## src/rtl/sap_cpu_param.sv

```systemverilog
`timescale 1ns/1ps
// Parameterised SAP-style accumulator CPU: FETCH then EX1 (plus EX2 for ADD/SUB), so 2 or 3 cycles per instruction.
// No backpressure: out_valid is a one-cycle pulse; program writes are accepted only while halted.
module sap_cpu_param #(
    parameter int DATA_W = 8,
    parameter int ADDR_W = 4
) (
    input  logic              clk,
    input  logic              rst,
    input  logic              run,
    input  logic              prog_we,
    input  logic [ADDR_W-1:0] prog_addr,
    input  logic [DATA_W-1:0] prog_data,
    output logic [DATA_W-1:0] out_data,
    output logic              out_valid,
    output logic [ADDR_W-1:0] pc,
    output logic              cf,
    output logic              zf,
    output logic              halted,
    output logic              busy
);

    localparam int DEPTH = 1 << ADDR_W;

    localparam logic [3:0] OP_LDA = 4'h1;
    localparam logic [3:0] OP_ADD = 4'h2;
    localparam logic [3:0] OP_SUB = 4'h3;
    localparam logic [3:0] OP_STA = 4'h4;
    localparam logic [3:0] OP_LDI = 4'h5;
    localparam logic [3:0] OP_JMP = 4'h6;
    localparam logic [3:0] OP_JC  = 4'h7;
    localparam logic [3:0] OP_JZ  = 4'h8;
    localparam logic [3:0] OP_OUT = 4'hE;
    localparam logic [3:0] OP_HLT = 4'hF;

    typedef enum logic [2:0] {
        S_IDLE,
        S_FETCH,
        S_EX1,
        S_EX2,
        S_HALT
    } state_t;

    state_t state, state_nxt;

    logic [DATA_W-1:0] mem [DEPTH];
    logic [DATA_W-1:0] acc;
    logic [DATA_W-1:0] breg;
    logic [DATA_W-1:0] ir;
    logic [3:0]        opcode;
    logic [ADDR_W-1:0] operand;
    logic [DATA_W:0]   alu_sum;

    assign opcode  = ir[DATA_W-1 -: 4];
    assign operand = ir[ADDR_W-1:0];
    assign halted  = (state == S_IDLE) || (state == S_HALT);
    assign busy    = (state == S_FETCH) || (state == S_EX1) || (state == S_EX2);

    // SUB is A + ~B + 1 so the carry out reads as "no borrow" (A >= B).
    always_comb begin
        alu_sum = {1'b0, acc} + {1'b0, breg};
        if (opcode == OP_SUB) begin
            alu_sum = {1'b0, acc} + {1'b0, ~breg} + (DATA_W+1)'(1);
        end
    end

    always_ff @(posedge clk) begin
        if (rst) begin
            state <= S_IDLE;
        end else begin
            state <= state_nxt;
        end
    end

    always_comb begin
        state_nxt = state;
        case (state)
            S_IDLE, S_HALT: begin
                if (run) state_nxt = S_FETCH;
            end
            S_FETCH: state_nxt = S_EX1;
            S_EX1: begin
                case (opcode)
                    OP_ADD, OP_SUB: state_nxt = S_EX2;
                    OP_HLT:         state_nxt = S_HALT;
                    default:        state_nxt = S_FETCH;
                endcase
            end
            S_EX2:   state_nxt = S_FETCH;
            default: state_nxt = S_IDLE;
        endcase
    end

    always_ff @(posedge clk) begin
        if (rst) begin
            pc        <= '0;
            acc       <= '0;
            breg      <= '0;
            ir        <= '0;
            out_data  <= '0;
            out_valid <= 1'b0;
            cf        <= 1'b0;
            zf        <= 1'b0;
        end else begin
            out_valid <= 1'b0;
            case (state)
                S_IDLE, S_HALT: begin
                    if (run) pc <= '0;
                end
                S_FETCH: begin
                    ir <= mem[pc];
                    pc <= pc + ADDR_W'(1);
                end
                S_EX1: begin
                    case (opcode)
                        OP_LDA:         acc  <= mem[operand];
                        OP_ADD, OP_SUB: breg <= mem[operand];
                        OP_LDI:         acc  <= {{(DATA_W-ADDR_W){1'b0}}, operand};
                        OP_JMP:         pc   <= operand;
                        OP_JC:          if (cf) pc <= operand;
                        OP_JZ:          if (zf) pc <= operand;
                        OP_OUT: begin
                            out_data  <= acc;
                            out_valid <= 1'b1;
                        end
                        default: ;
                    endcase
                end
                S_EX2: begin
                    acc <= alu_sum[DATA_W-1:0];
                    cf  <= alu_sum[DATA_W];
                    zf  <= (alu_sum[DATA_W-1:0] == '0);
                end
                default: ;
            endcase
        end
    end

    // Program memory survives reset; host and STA writes can never coincide.
    always_ff @(posedge clk) begin
        if (!rst) begin
            if (halted && prog_we) begin
                mem[prog_addr] <= prog_data;
            end else if ((state == S_EX1) && (opcode == OP_STA)) begin
                mem[operand] <= acc;
            end
        end
    end

endmodule

```

## config.mk

```make
export PLATFORM = asap7
export DESIGN_NAME = sap_cpu_param
export DESIGN_NICKNAME = d
export VERILOG_FILES = /design/src/rtl/sap_cpu_param.sv
export SDC_FILE = /design/constraint.sdc
export NUM_CORES = 1
export LEC_CHECK = 0
export BUFFER_PORTS_ARGS = -buffer_cell BUFx2_ASAP7_75t_R
export CAP_MARGIN = 20
export CORE_MARGIN = 1.5
export CORE_UTILIZATION = 58
export CORNER = WC
export CTS_BUF_LIST = BUFx4_ASAP7_75t_R
export DETAILED_ROUTE_END_ITERATION = 8
export MAX_ROUTING_LAYER = M5
export PLACE_DENSITY = 0.8
export SYNTH_ARGS = -nofsm -noshare
export SYNTH_HDL_FRONTEND = slang
export SYNTH_SLANG_ARGS = --single-unit
```

## constraint.sdc

```tcl
# times in ps, capacitances in fF
create_clock -name clk -period 540 [get_ports clk]
set_input_delay 27 -clock clk [delete_from_list [all_inputs] [get_ports clk]]
set_output_delay 27 -clock clk [all_outputs]
set_load 10 [all_outputs]
```

=== Word level (Yosys, flattened, before mapping) ===
Memories as Yosys holds them, arrays and structs flattened. A register that Yosys moved wholly into a read port is not among the register bits.
Cells that the tools add are included.

* Memory bits (writable): 128
* Memories: 1
* Bits of input ports: 16
* Flip-flop bits (word level): 34
* Word-level logic and storage cells: 73
* Output and inout port bits: 17

{| class="wikitable"
|+ Memories
! memory !! depth !! bits a word !! rd ports !! clocked after memory_dff !! wr ports !! line !! source
|-
| mem || 16 || 8 || 2 || 1 || 1 || 46 || <nowiki>logic [DATA_W-1:0] mem [DEPTH];</nowiki>
|}

* Reductions and logical operators: 17
* Mux-type cells: 22
* $add $sub $neg: 4
* Equality and inequality tests: 19
* Bitwise operators: 2

{| class="wikitable"
|+ Operators by type and width
! kind !! number
|-
| 8-bit one-hot mux with 2 select lines || 2
|-
| 4-bit one-hot mux with 3 select lines || 2
|-
| 8-bit by 8-bit adder with 9-bit output || 2
|-
| 4-bit by 3-bit equality test with 1-bit output, second input constant || 4
|-
| 4-bit two-way mux || 4
|-
| 4-bit equality test, second input constant || 3
|-
| 3-bit one-hot mux with 4 select lines || 1
|-
| 9-bit by 1-bit adder with 9-bit output, second input constant || 1
|-
| 1-bit two-way mux || 9
|-
| 9-bit two-way mux || 1
|-
| 4-bit by 2-bit equality test with 1-bit output, second input constant || 2
|-
| 8-bit logical NOT || 1
|-
| 8-bit two-way mux || 1
|-
| 8-bit inverter || 1
|-
| 8-bit OR reduction || 1
|-
| 3-bit by 2-bit equality test with 1-bit output, second input constant || 2
|-
| 3-bit inequality test, second input constant || 2
|-
| 3-bit one-hot mux with 2 select lines || 1
|-
| 2-bit AND reduction || 3
|-
| 2-bit OR reduction || 3
|-
| 5-bit AND reduction || 1
|-
| 4-bit by 1-bit adder with 4-bit output, second input constant || 1
|-
| 4-bit by 1-bit equality test with 1-bit output, second input constant || 1
|-
| 4-bit by 1-bit inequality test with 1-bit output, second input constant || 1
|-
| other kinds (11) || 14
|}

=== Longest topological paths before layout ===
Gate-level depths: netlist of run 1.

* Depth in word-level cells: 8
* Gate-level depth with buffers: 12
* Gate-level depth less buffers: 11

=== Least setup slack after synthesis of run 1 ===
Ideal clock, no wire load.

* Kind: register to register
* Start: register state[2]
* End: memory mem[6][7]
* Buffers on the path: 3
* Required time: 511.5 ps
* Slack: -30.6 ps
* Clock period less this slack: 570.6 ps
* Setup time: 28.5 ps
* Data arrival time: 542.1 ps
* Cell stages (with the launch flop): 12
* Cell sequence: DFFHQNx1 > INVx1 > OR3x1 > OR5x1 > BUFx6f > OR3x1 > AND2x2 > OR3x1 > BUFx6f > BUFx12f > NAND2x1 > OA21x2

* Cells in the longest elaborated chain, start to end: 8
* Elaborated cells on any way between the ends: 17
* Those cells by class: 2 x eq/ne; 10 x mux; 5 x reduce/logical

{| class="wikitable"
|+ RTL lines
! item !! line !! source
|-
| from (decl) || 44 || <nowiki>state_t state, state_nxt;</nowiki>
|-
| from (signal assigned) || 71 || <nowiki>state <= state_nxt;</nowiki>
|-
| 3-bit by 2-bit equality test with 1-bit output, or another cell as far along || 144 || <nowiki>end else if ((state == S_EX1) && (opcode == OP_STA)) begin</nowiki>
|-
| 1-bit logical AND or 1-bit logical OR (tied branches) || 144, 56 ||
|-
| 1-bit two-way mux or 1-bit logical AND (tied branches) || 144, 142 ||
|-
| 1-bit two-way mux || 142 || <nowiki>if (halted && prog_we) begin</nowiki>
|-
| 1-bit two-way mux || 141 || <nowiki>if (!rst) begin</nowiki>
|-
| 1-bit two-way mux (not written as such) || 145 || <nowiki>mem[operand] <= acc;</nowiki>
|-
| 8-bit OR reduction (no source line) || n/a ||
|-
| 8-bit two-way mux (no source line), or another cell as far along || n/a ||
|-
| to (decl) || 46 ||
|}

Several ways; a longest one is shown, not always the timed one.

=== Worst setup path in the final report of run 1 ===
* Start: register state[0]
* End: memory mem[5][3]

Same word-level chain as after synthesis.

==> results.ini, run 1 <==
[floorplanning]
io_pins = 33
fp.dieH_um = 19.27
core_sq_um = 258.1
die_w_um = 19.27
rows = 59
die_area_sq_um = 371.1
start_util = 0.5946

[grt]
grt_pass1_vias = 9892
grt_pass1_wl_um = 5283
grt_max_degree = 40
grt.overflow.total = 0
grt.total_usage = 0.1464

[worst_setup_path]
crit_path_max_fanout = 8
endpoint_kind = flip-flop
worstPathRequired_ps = 635
rr_endpoint = mem[5][3]
path_delay_family = simple AND/OR/NAND/NOR gates
rr_worst_depth = 9
critical-path-slowest-cell = DFFHQNx1
max_stage_delay_ps = 103
cp.buffers_inverters = 2
cp_common_cell = OR3x1
ff2ff_setup_slack_ps = -7
critPathLaunchType = flip-flop
regToRegStartpoint = state[0]
cp.arrival_ps = 642
crit_chain = INVx3, OR3x1, OR5x2, OR3x1, AND2x4, OR3x1, BUFx6f, NAND2x2, OA21x2
criticalPathCategory = reg -> reg

[synth]
syn_avg_cell_area_sq_um = 0.1234
synth_top_area_frac = 0.3230
synth.area.top_cells = DFFHQNx1 (32%), NAND2x1 (12%), OA21x2 (10%)
synth-async-reset-ratio = 0
synth_warnings = 1
synth_fp_nets = 1262
yosysUniqueCellTypes = 35
synth_seq_area_share = 0.3230
synth_ff_type = DFFHQNx1
netlist_instances = 1244
synth_top_cell_by_area = DFFHQNx1
synth-seq-cells = 170
synth_area_sq_um = 153.5

[power]
pwr-share-comb = 0.310
power.density_mw_per_mm2 = 5385
seqPwrFrac = 0.491
p_int_mw = 0.5959
power.leakage_nw = 2135
switching_share = 0.3180
clkPwrFrac = 0.199
ir_drop_uv = 2389
p_sw_mw = 0.2788
p_total_mw = 0.8769

[min_path]
hp-start = rst
whs_path_depth = 5
hold_path.class = in -> reg
min_to = zf

[detailed_routing]
drt_iter0_markers = 287
drtAntennaViolNets = 0
firstDrtPassIters = 5
wl_m3_um = 1852
drt-m2-wl_um = 1242
vias_per_cell = 8.248
routed-via-count = 11610
wirelength_um = 3607
drcViolationCount = 0
wl_per_cell_um = 2.562
wl_m4_um = 446

[clock_network]
ctsHtreeMaxLevel = 4
clk_pin_slew_ps = 46
cts_made_buffers = 17
clock_sinks = 170
clock_path_buffers = 2
root_buffer = BUFx4
cts_tree = done
clk_latency_ps = 118

[placement]
hpwl_um = 2453
gp_congestion = 0.6754
portBuffers = 32
dpl_cell_area_sq_um = 155.7

[job]
max_cap_violations = 0

[layout]
layout_common_cells = DFFHQNx1 (167), NAND2x1 (160), OA21x2 (151)
final_util = 0.6310
area_delta_synth_final_pct = 6.119
fin_area_sq_um = 162.8
diodes = 0
drive_above_1_share = 0.4690
layout.nets = 1295
final_common_cell = DFFHQNx1

[status]
violations = setup timing
status = complete, but fails checks

[sta]
whs_ps = 11.94
setup_viol = 18
rsz0062_at_grt = true
max_clock_freq_ghz = 1.826
fin_crit_sh = 1.014
setup_ws_ps = -7.498
fin_crit_ps = 547.5
worstMarginPinSlew_ps = 246.6
slew_viol_final = 0
skew_ps = 11.26
hold_viol = 0
slew_headroom = 0.2294

logic make-up after synthesis:
| logic type | after synthesis | share of synthesized area |
|---|---|---|
| buf+inv | 225 | 0.1179 |
| xor+xnor | 14 | 0.01463 |
| simple gates | 394 | 0.2281 |
| fa+ha+maj | 12 | 0.01121 |
| compound gates | 429 | 0.3051 |
| flops | 170 | 0.3230 |
tightest hold or removal path: cells and delay by family:
family	cells	cell delay [ps]
buf+inv	3	79
compound gates	1	30
simple gates	1	19
state kept, by name (all words and copies together) (netlist names):
signal	cells
mem	128
cf	1
state	3
ir	8
acc	8
out_valid	1
pc	4
breg	8
out_data	8
zf	1
timing repair:
| item | CTS | global route |
|---|---|---|
| cloned | 0 | 5 |
| hold endpoints to repair | 7 | 1 |
| pin swaps | 3 | 14 |
| endpoints found under the setup margin | 2 | 130 |
| setup buffers | 2 | 8 |
| resized for setup | 2 | 31 |
| hold buffers | 7 | 1 |
synth_stat cells (all sizes together) (3+ instances only):
library cell / number
BUF: 133
MAJ: 10
AND2: 49
NOR2: 21
OR4: 3
OAI21: 20
OA21: 151
AND5: 5
AOI21: 13
XOR2: 5
AO221: 34
OA211: 105
AND3: 16
AO21: 91
XNOR2: 9
DFFHQN: 170
AND4: 5
INV: 92
OA222: 4
OR3: 51
NAND2: 209
OR2: 30
worst max path at each step:
stage             start         to  slack, ps  depth (start not counted)
6_report       state[0]  mem[5][3]         -7                          9
5_1_grt        state[0]  mem[5][3]        -16                          9
4_1_cts        state[0]  mem[3][0]        0.7                          9
3_5_place_dp    breg[0]     acc[6]         -2                         11
3_3_place_gp    breg[0]     acc[6]          7                         11
2_1_floorplan  state[2]  mem[0][5]        -25                         11
routing by layer:
layer / up-vias / part of all wire / track usage
M2: 6383 / 0.34 / 0.2604
M5: 0 / 0.018 / 0.01729
M3: 839 / 0.51 / 0.2406
M7: - / 0 / -
M6: 0 / 0 / -
M4: 63 / 0.12 / 0.02399
M1: 4328 / - / -
stage by stage:
stage	setup WS (ps)	instances	setup TNS [ps]
6_report	-7.498	1408	-52.28
2_1_floorplan	-25.26	1244	-728.8
3_3_place_gp	7.090	1353	0
3_5_place_dp	-1.583	1353	-1.583
4_1_cts	0.6872	1394	0
5_1_grt	-15.79	1408	-563.9
power by group through the flow:
stage / registers, mW / clock network, mW / logic, mW
2_1_floorplan: 0.433 / 0 / 0.238
3_3_place_gp: 0.440 / 0 / 0.260
3_5_place_dp: 0.440 / 0 / 0.264
4_1_cts: 0.428 / 0.173 / 0.265
5_1_grt: 0.434 / 0.182 / 0.282
6_report: 0.431 / 0.174 / 0.272
final cells by class:
cell class | instances | area, sq um
Timing Repair Buffer | 147 | 12.99
Inverter | 92 | 4.112
Fill cell | 1371 | 95.22
Multi-Input combinational cell | 849 | 88.72
Tap cell | 118 | 3.441
Sequential cell | 170 | 49.63
Clock buffer | 17 | 1.735
Clock inverter | 15 | 2.216
Note: power is estimated with default switching activity, not from simulation.
==> run 2, diff against run 1 <==
--- a/config.mk
+++ b/config.mk
@@ -7,13 +7,13 @@
 export LEC_CHECK = 0
 export BUFFER_PORTS_ARGS = -buffer_cell BUFx2_ASAP7_75t_R
 export CAP_MARGIN = 20
-export CORE_MARGIN = 1.5
+export CORE_MARGIN = 1
 export CORE_UTILIZATION = 58
 export CORNER = WC
 export CTS_BUF_LIST = BUFx4_ASAP7_75t_R
 export DETAILED_ROUTE_END_ITERATION = 8
 export MAX_ROUTING_LAYER = M5
-export PLACE_DENSITY = 0.8
+export PLACE_DENSITY = 0.84
 export SYNTH_ARGS = -nofsm -noshare
 export SYNTH_HDL_FRONTEND = slang
 export SYNTH_SLANG_ARGS = --single-unit
==> run 2 against run 1 <==
Net effect:
- the run now ends clean
- worst setup slack improved by 15 ps
- combinational power about the same
- utilization decreased by 0.95 points
- cell area decreased by 1.5%
- non-clock buffer count decreased by 6
- final cell count decreased by 0.43%
- critical path type unchanged
==> results.ini, run 2 (synthesis results as in run 1) <==
[floorplanning]
core_sq_um = 258.1
fp.dieH_um = 18.27
start_util = 0.5946
rows = 59
io_pins = 33
die_w_um = 18.27
die_area_sq_um = 333.6

[worst_setup_path]
path_delay_family = compound AO/OA/AOI/OAI gates
cp_common_cell = AO21x1
worstPathRequired_ps = 634
crit_chain = BUFx5, AND2x2, AO21x1, OA21x2, OAI21x1, OA211x2, AO21x1, AO21x1, AND2x2
critPathLaunchType = flip-flop
cp.arrival_ps = 627
critical-path-slowest-cell = DFFHQNx3
criticalPathCategory = reg -> reg
rr_endpoint = acc[4]
max_stage_delay_ps = 123
crit_path_max_fanout = 52
rr_worst_depth = 9
ff2ff_setup_slack_ps = 7
cp.buffers_inverters = 1
endpoint_kind = flip-flop
regToRegStartpoint = ir[0]

[detailed_routing]
drtAntennaViolNets = 0
routed-via-count = 11490
wl_per_cell_um = 2.483
drcViolationCount = 0
wirelength_um = 3481
vias_per_cell = 8.195
firstDrtPassIters = 6
drt_iter0_markers = 393

[power]
clkPwrFrac = 0.194
power.leakage_nw = 2113
p_int_mw = 0.5931
power.density_mw_per_mm2 = 5399
ir_drop_uv = 2769
p_sw_mw = 0.2708
seqPwrFrac = 0.496
p_total_mw = 0.8660
switching_share = 0.3127
pwr-share-comb = 0.310

[clock_network]
cts_tree = done
clk_latency_ps = 116
clock_path_buffers = 2
root_buffer = BUFx4
ctsHtreeMaxLevel = 4
cts_made_buffers = 17
clock_sinks = 170
clk_pin_slew_ps = 46

[sta]
slew_viol_final = 0
fin_crit_sh = 0.9870
setup_ws_ps = 7.027
rsz0062_at_grt = true
max_clock_freq_ghz = 1.876
hold_viol = 0
setup_viol = 0
worstMarginPinSlew_ps = 228.6
slew_headroom = 0.2857
skew_ps = 9.369
fin_crit_ps = 533.0

[status]
status = completed

[layout]
diodes = 0
largest_reg_flops = 128
fillers = 1300
multi_input_area_sq_um = 87.39
fin_cells = 1402
regMostFlops = mem
layout.nets = 1289
drive_above_1_share = 0.4502
area_delta_synth_final_pct = 4.523
seq_area_sq_um = 49.63
final_util = 0.6215
final_common_cell = NAND2x1
fin_area_sq_um = 160.4
layout_common_cells = NAND2x1 (182), DFFHQNx1 (167), OA21x2 (151)

[grt]
grt.overflow.total = 0
grt_pass1_wl_um = 5244
grt.total_usage = 0.1593
grt_pass1_vias = 9891
grt_max_degree = 53

[placement]
dp_slack_ps = 10.83
dp.cells = 1361
hpwl_um = 2422
dpl_cell_area_sq_um = 156.4
portBuffers = 32
gp_congestion = 0.6871

[job]
max_cap_violations = 0

[min_path]
hold_path.class = in -> reg
min_to = acc[7]
whs_path_depth = 5
hp-start = rst

==> run 2: cell count changes in the layout (fill, tap and decap cells not counted), moves of 2 or more <==
cell,previous run,this run
BUFx3,16,11
INVx5,3,1
BUFx6f,28,26
BUFx5,0,5
BUFx2,103,99
NAND2x2,49,27
NAND2x1,160,182
INVx4,0,5
CKINVDCx5p33,3,1
==> run 2: final cells by class <==
type                       instances  area share
sequential                       170      0.3094
inverter                          92     0.02563
clock inverter                    14    0.008908
tap                              118     0.02145
timing repair buffer             141     0.07827
clock buffer                      18     0.01145
multi-input combinational        849      0.5449
==> run 2: routing by layer <==
layer,up-vias,routed length (um),GRT usage
M7,-,0,-
M6,0,0,-
M5,0,47,0.02142
M4,43,495,0.02443
M3,929,1764,0.2577
M2,6202,1175,0.2884
M1,4316,-,-
==> run 2: how the worst max path moves through the flow <==
stage               depth (start not counted)   endpoint  startpoint  slack, ps
global placement                           10  mem[4][2]    state[0]         13
floorplan                                  11  mem[0][5]    state[2]        -25
CTS                                        10  mem[4][3]    state[0]          4
global route                               11     acc[6]     breg[0]         -3
detailed placement                         10  mem[4][0]    state[0]         11
finish                                      9     acc[4]       ir[0]          7
==> run 2: power groups by stage <==
stage	sequential, mW	clock (mW)	combinational [mW]
3_5_place_dp	0.440	0	0.265
3_3_place_gp	0.440	0	0.261
2_1_floorplan	0.433	0	0.238
4_1_cts	0.428	0.167	0.266
5_1_grt	0.432	0.177	0.278
6_report	0.429	0.168	0.269
==> run 2: metrics by stage <==
step	hold WS (ps)	setup TNS [ps]
after floorplan	45.98	-728.8
after global placement	63.86	0
after detailed placement	63.63	0
after CTS	0.5465	0
after global routing	3.316	-2.762
final	8.427	0
==> run 2: timing repair <==
item	CTS	global route
endpoints found under the setup margin	0	119
hold buffers	7	1
hold endpoints to repair	5	1
setup buffers	0	1
gates resized for setup	0	7
==> run 2: worst register-to-register path: stages, from the launching register on <==
cell      delay [ps]
DFFHQNx3         123
BUFx5             85
AND2x2            80
AO21x1            33
OA21x2            38
OAI21x1           19
OA211x2           46
AO21x1            28
AO21x1            30
AND2x2            28
==> run 3, diff against run 2 <==
--- a/config.mk
+++ b/config.mk
@@ -8,12 +8,11 @@
 export BUFFER_PORTS_ARGS = -buffer_cell BUFx2_ASAP7_75t_R
 export CAP_MARGIN = 20
 export CORE_MARGIN = 1
-export CORE_UTILIZATION = 58
+export CORE_UTILIZATION = 57
 export CORNER = WC
-export CTS_BUF_LIST = BUFx4_ASAP7_75t_R
 export DETAILED_ROUTE_END_ITERATION = 8
 export MAX_ROUTING_LAYER = M5
-export PLACE_DENSITY = 0.84
+export PLACE_DENSITY = 0.83
 export SYNTH_ARGS = -nofsm -noshare
 export SYNTH_HDL_FRONTEND = slang
 export SYNTH_SLANG_ARGS = --single-unit
==> run 3 against run 2 <==
Net effect:
- non-clock buffer count grew 2
- sequential cell count is the same
- maximum frequency grew 0.86%
- count of clock-buffer cells in the layout grew 8
- die area grew 1.6%
- worst setup slack gained 4.6 ps
- sequential share of layout area shrank 0.57 points
- utilization shrank 0.51 points
- clock power grew 65%
- first-iteration DRC count shrank 17%
- combinational power is essentially flat
==> results.ini, run 3 (synthesis results as in run 1) <==
[status]
status = completed

[sta]
setup_ws_ps = 11.59
setup_viol = 0
hold_viol = 0
whs_ps = 16.58
worstMarginPinSlew_ps = 225.3
slew_viol_final = 0
rsz0062_at_grt = true
fin_crit_sh = 0.9785
skew_ps = 9.429
fin_setup_tns_ps = 0
slew_headroom = 0.2958
fin_crit_ps = 528.4
max_clock_freq_ghz = 1.892

[worst_setup_path]
worstPathRequired_ps = 645
crit_chain = BUFx2, INVx2, AND3x1, AND3x2, AND2x2, AOI21x1, OR3x1, BUFx6f, NAND2x1, OA21x2
criticalPathCategory = reg -> reg
regToRegStartpoint = state[1]
crit_path_max_fanout = 16
critPathLaunchType = flip-flop
rr_worst_depth = 10
rr_endpoint = mem[15][7]
critical-path-slowest-cell = DFFHQNx1
cp.arrival_ps = 633
endpoint_kind = flip-flop
ff2ff_setup_slack_ps = 12
max_stage_delay_ps = 83

[power]
p_int_mw = 0.7047
pwr-share-comb = 0.275
clkPwrFrac = 0.284
p_total_mw = 0.9810
ir_drop_uv = 2726
p_sw_mw = 0.2741
seqPwrFrac = 0.441
switching_share = 0.2794
power.density_mw_per_mm2 = 6004
power.leakage_nw = 2187

[placement]
dp.cells = 1365
gp_congestion = 0.6742
hpwl_um = 2472
portBuffers = 32
dp_slack_ps = 4.567
dpl_cell_area_sq_um = 156.6

[layout]
regMostFlops = mem
fillers = 1306
largest_reg_flops = 128
layout.nets = 1291
diodes = 0
fin_area_sq_um = 163.4
area_delta_synth_final_pct = 6.480
drive_above_1_share = 0.4506
layout_common_cells = NAND2x1 (181), DFFHQNx1 (167), OA21x2 (151)
final_util = 0.6164
fin_cells = 1405
final_common_cell = NAND2x1

[detailed_routing]
drcViolationCount = 0
vias_per_cell = 8.181
firstDrtPassIters = 4
drtAntennaViolNets = 0
routed-via-count = 11490
wirelength_um = 3529
drt_iter0_markers = 326
wl_per_cell_um = 2.512

[floorplanning]
io_pins = 33
core_sq_um = 265.1
die_area_sq_um = 338.8
die_w_um = 18.41
start_util = 0.5789
fp.dieH_um = 18.41
rows = 60

[clock_network]
cts_made_buffers = 17
cts_tree = done
clk_pin_slew_ps = 25
ctsHtreeMaxLevel = 4
clock_path_buffers = 2
clk_latency_ps = 128
clock_sinks = 170
root_buffer = BUFx4

[grt]
grt_pass1_vias = 10050
grt.overflow.total = 0
grt_pass1_wl_um = 5412
grt_max_degree = 34
grt.total_usage = 0.1624

[min_path]
hold_path.class = in -> reg
min_to = cf
hp-start = rst
whs_path_depth = 4

[job]
max_cap_violations = 0

[run 3: cell types whose count changed in the layout (fill, tap and decap cells not counted), moves of 2 or more]
cell	change
BUFx10	+17
INVx4	-5
BUFx6f	-2
BUFx24	+3
INVx2	-3
BUFx3	-5
BUFx4	-17
BUFx4f	+2
BUFx2	+7
BUFx5	+5
[run 3: cell type report]
cell class | count | area [sq um] | share of cell area
Clock inverter | 5 | 0.6853 | 0.004194
Clock buffer | 26 | 5.336 | 0.03266
Sequential cell | 170 | 49.63 | 0.3037
Timing Repair Buffer | 143 | 12.70 | 0.07772
Inverter | 92 | 4.097 | 0.02507
Multi-Input combinational cell | 849 | 87.45 | 0.5352
Tap cell | 120 | 3.499 | 0.02142
[run 3: per-layer routing]
layer,share of wire,routed length (um),GRT usage,up-vias
M1,-,-,-,4319
M4,0.13,462,0.02255,57
M6,0,0,-,0
M7,0,0,-,-
M3,0.51,1787,0.2627,870
M2,0.34,1215,0.2969,6248
M5,0.018,63,0.02152,0
[run 3: repair_timing]
action,4_1_cts,5_1_grt
endpoints found under the setup margin,0,129
hold buffers,6,0
gates resized for setup,0,4
endpoints found under the hold margin,18,0
setup buffers,0,3
[run 3: worst max path at each step]
stage | endpoint | start
after detailed placement | mem[9][2] | state[1]
final | mem[15][7] | state[1]
after CTS | mem[9][2] | state[1]
after global placement | mem[9][5] | state[1]
after floorplan | mem[0][5] | state[2]
after global routing | mem[15][7] | state[1]
[run 3: worst max-delay path, delay by kind of cell (launching register included)]
family	cells	cell delay (ps)
buffers and inverters	3	114
AO/OA/AOI/OAI	2	73
AND/OR/NAND/NOR	5	227
flip-flops	1	83
[run 3: power groups by stage]
stage / Clock (mW) / Combinational (mW) / Sequential [mW]
after floorplan: 0 / 0.238 / 0.433
after global routing: 0.288 / 0.280 / 0.435
after CTS: 0.278 / 0.268 / 0.432
after detailed placement: 0 / 0.266 / 0.441
after global placement: 0 / 0.262 / 0.440
final: 0.278 / 0.270 / 0.433
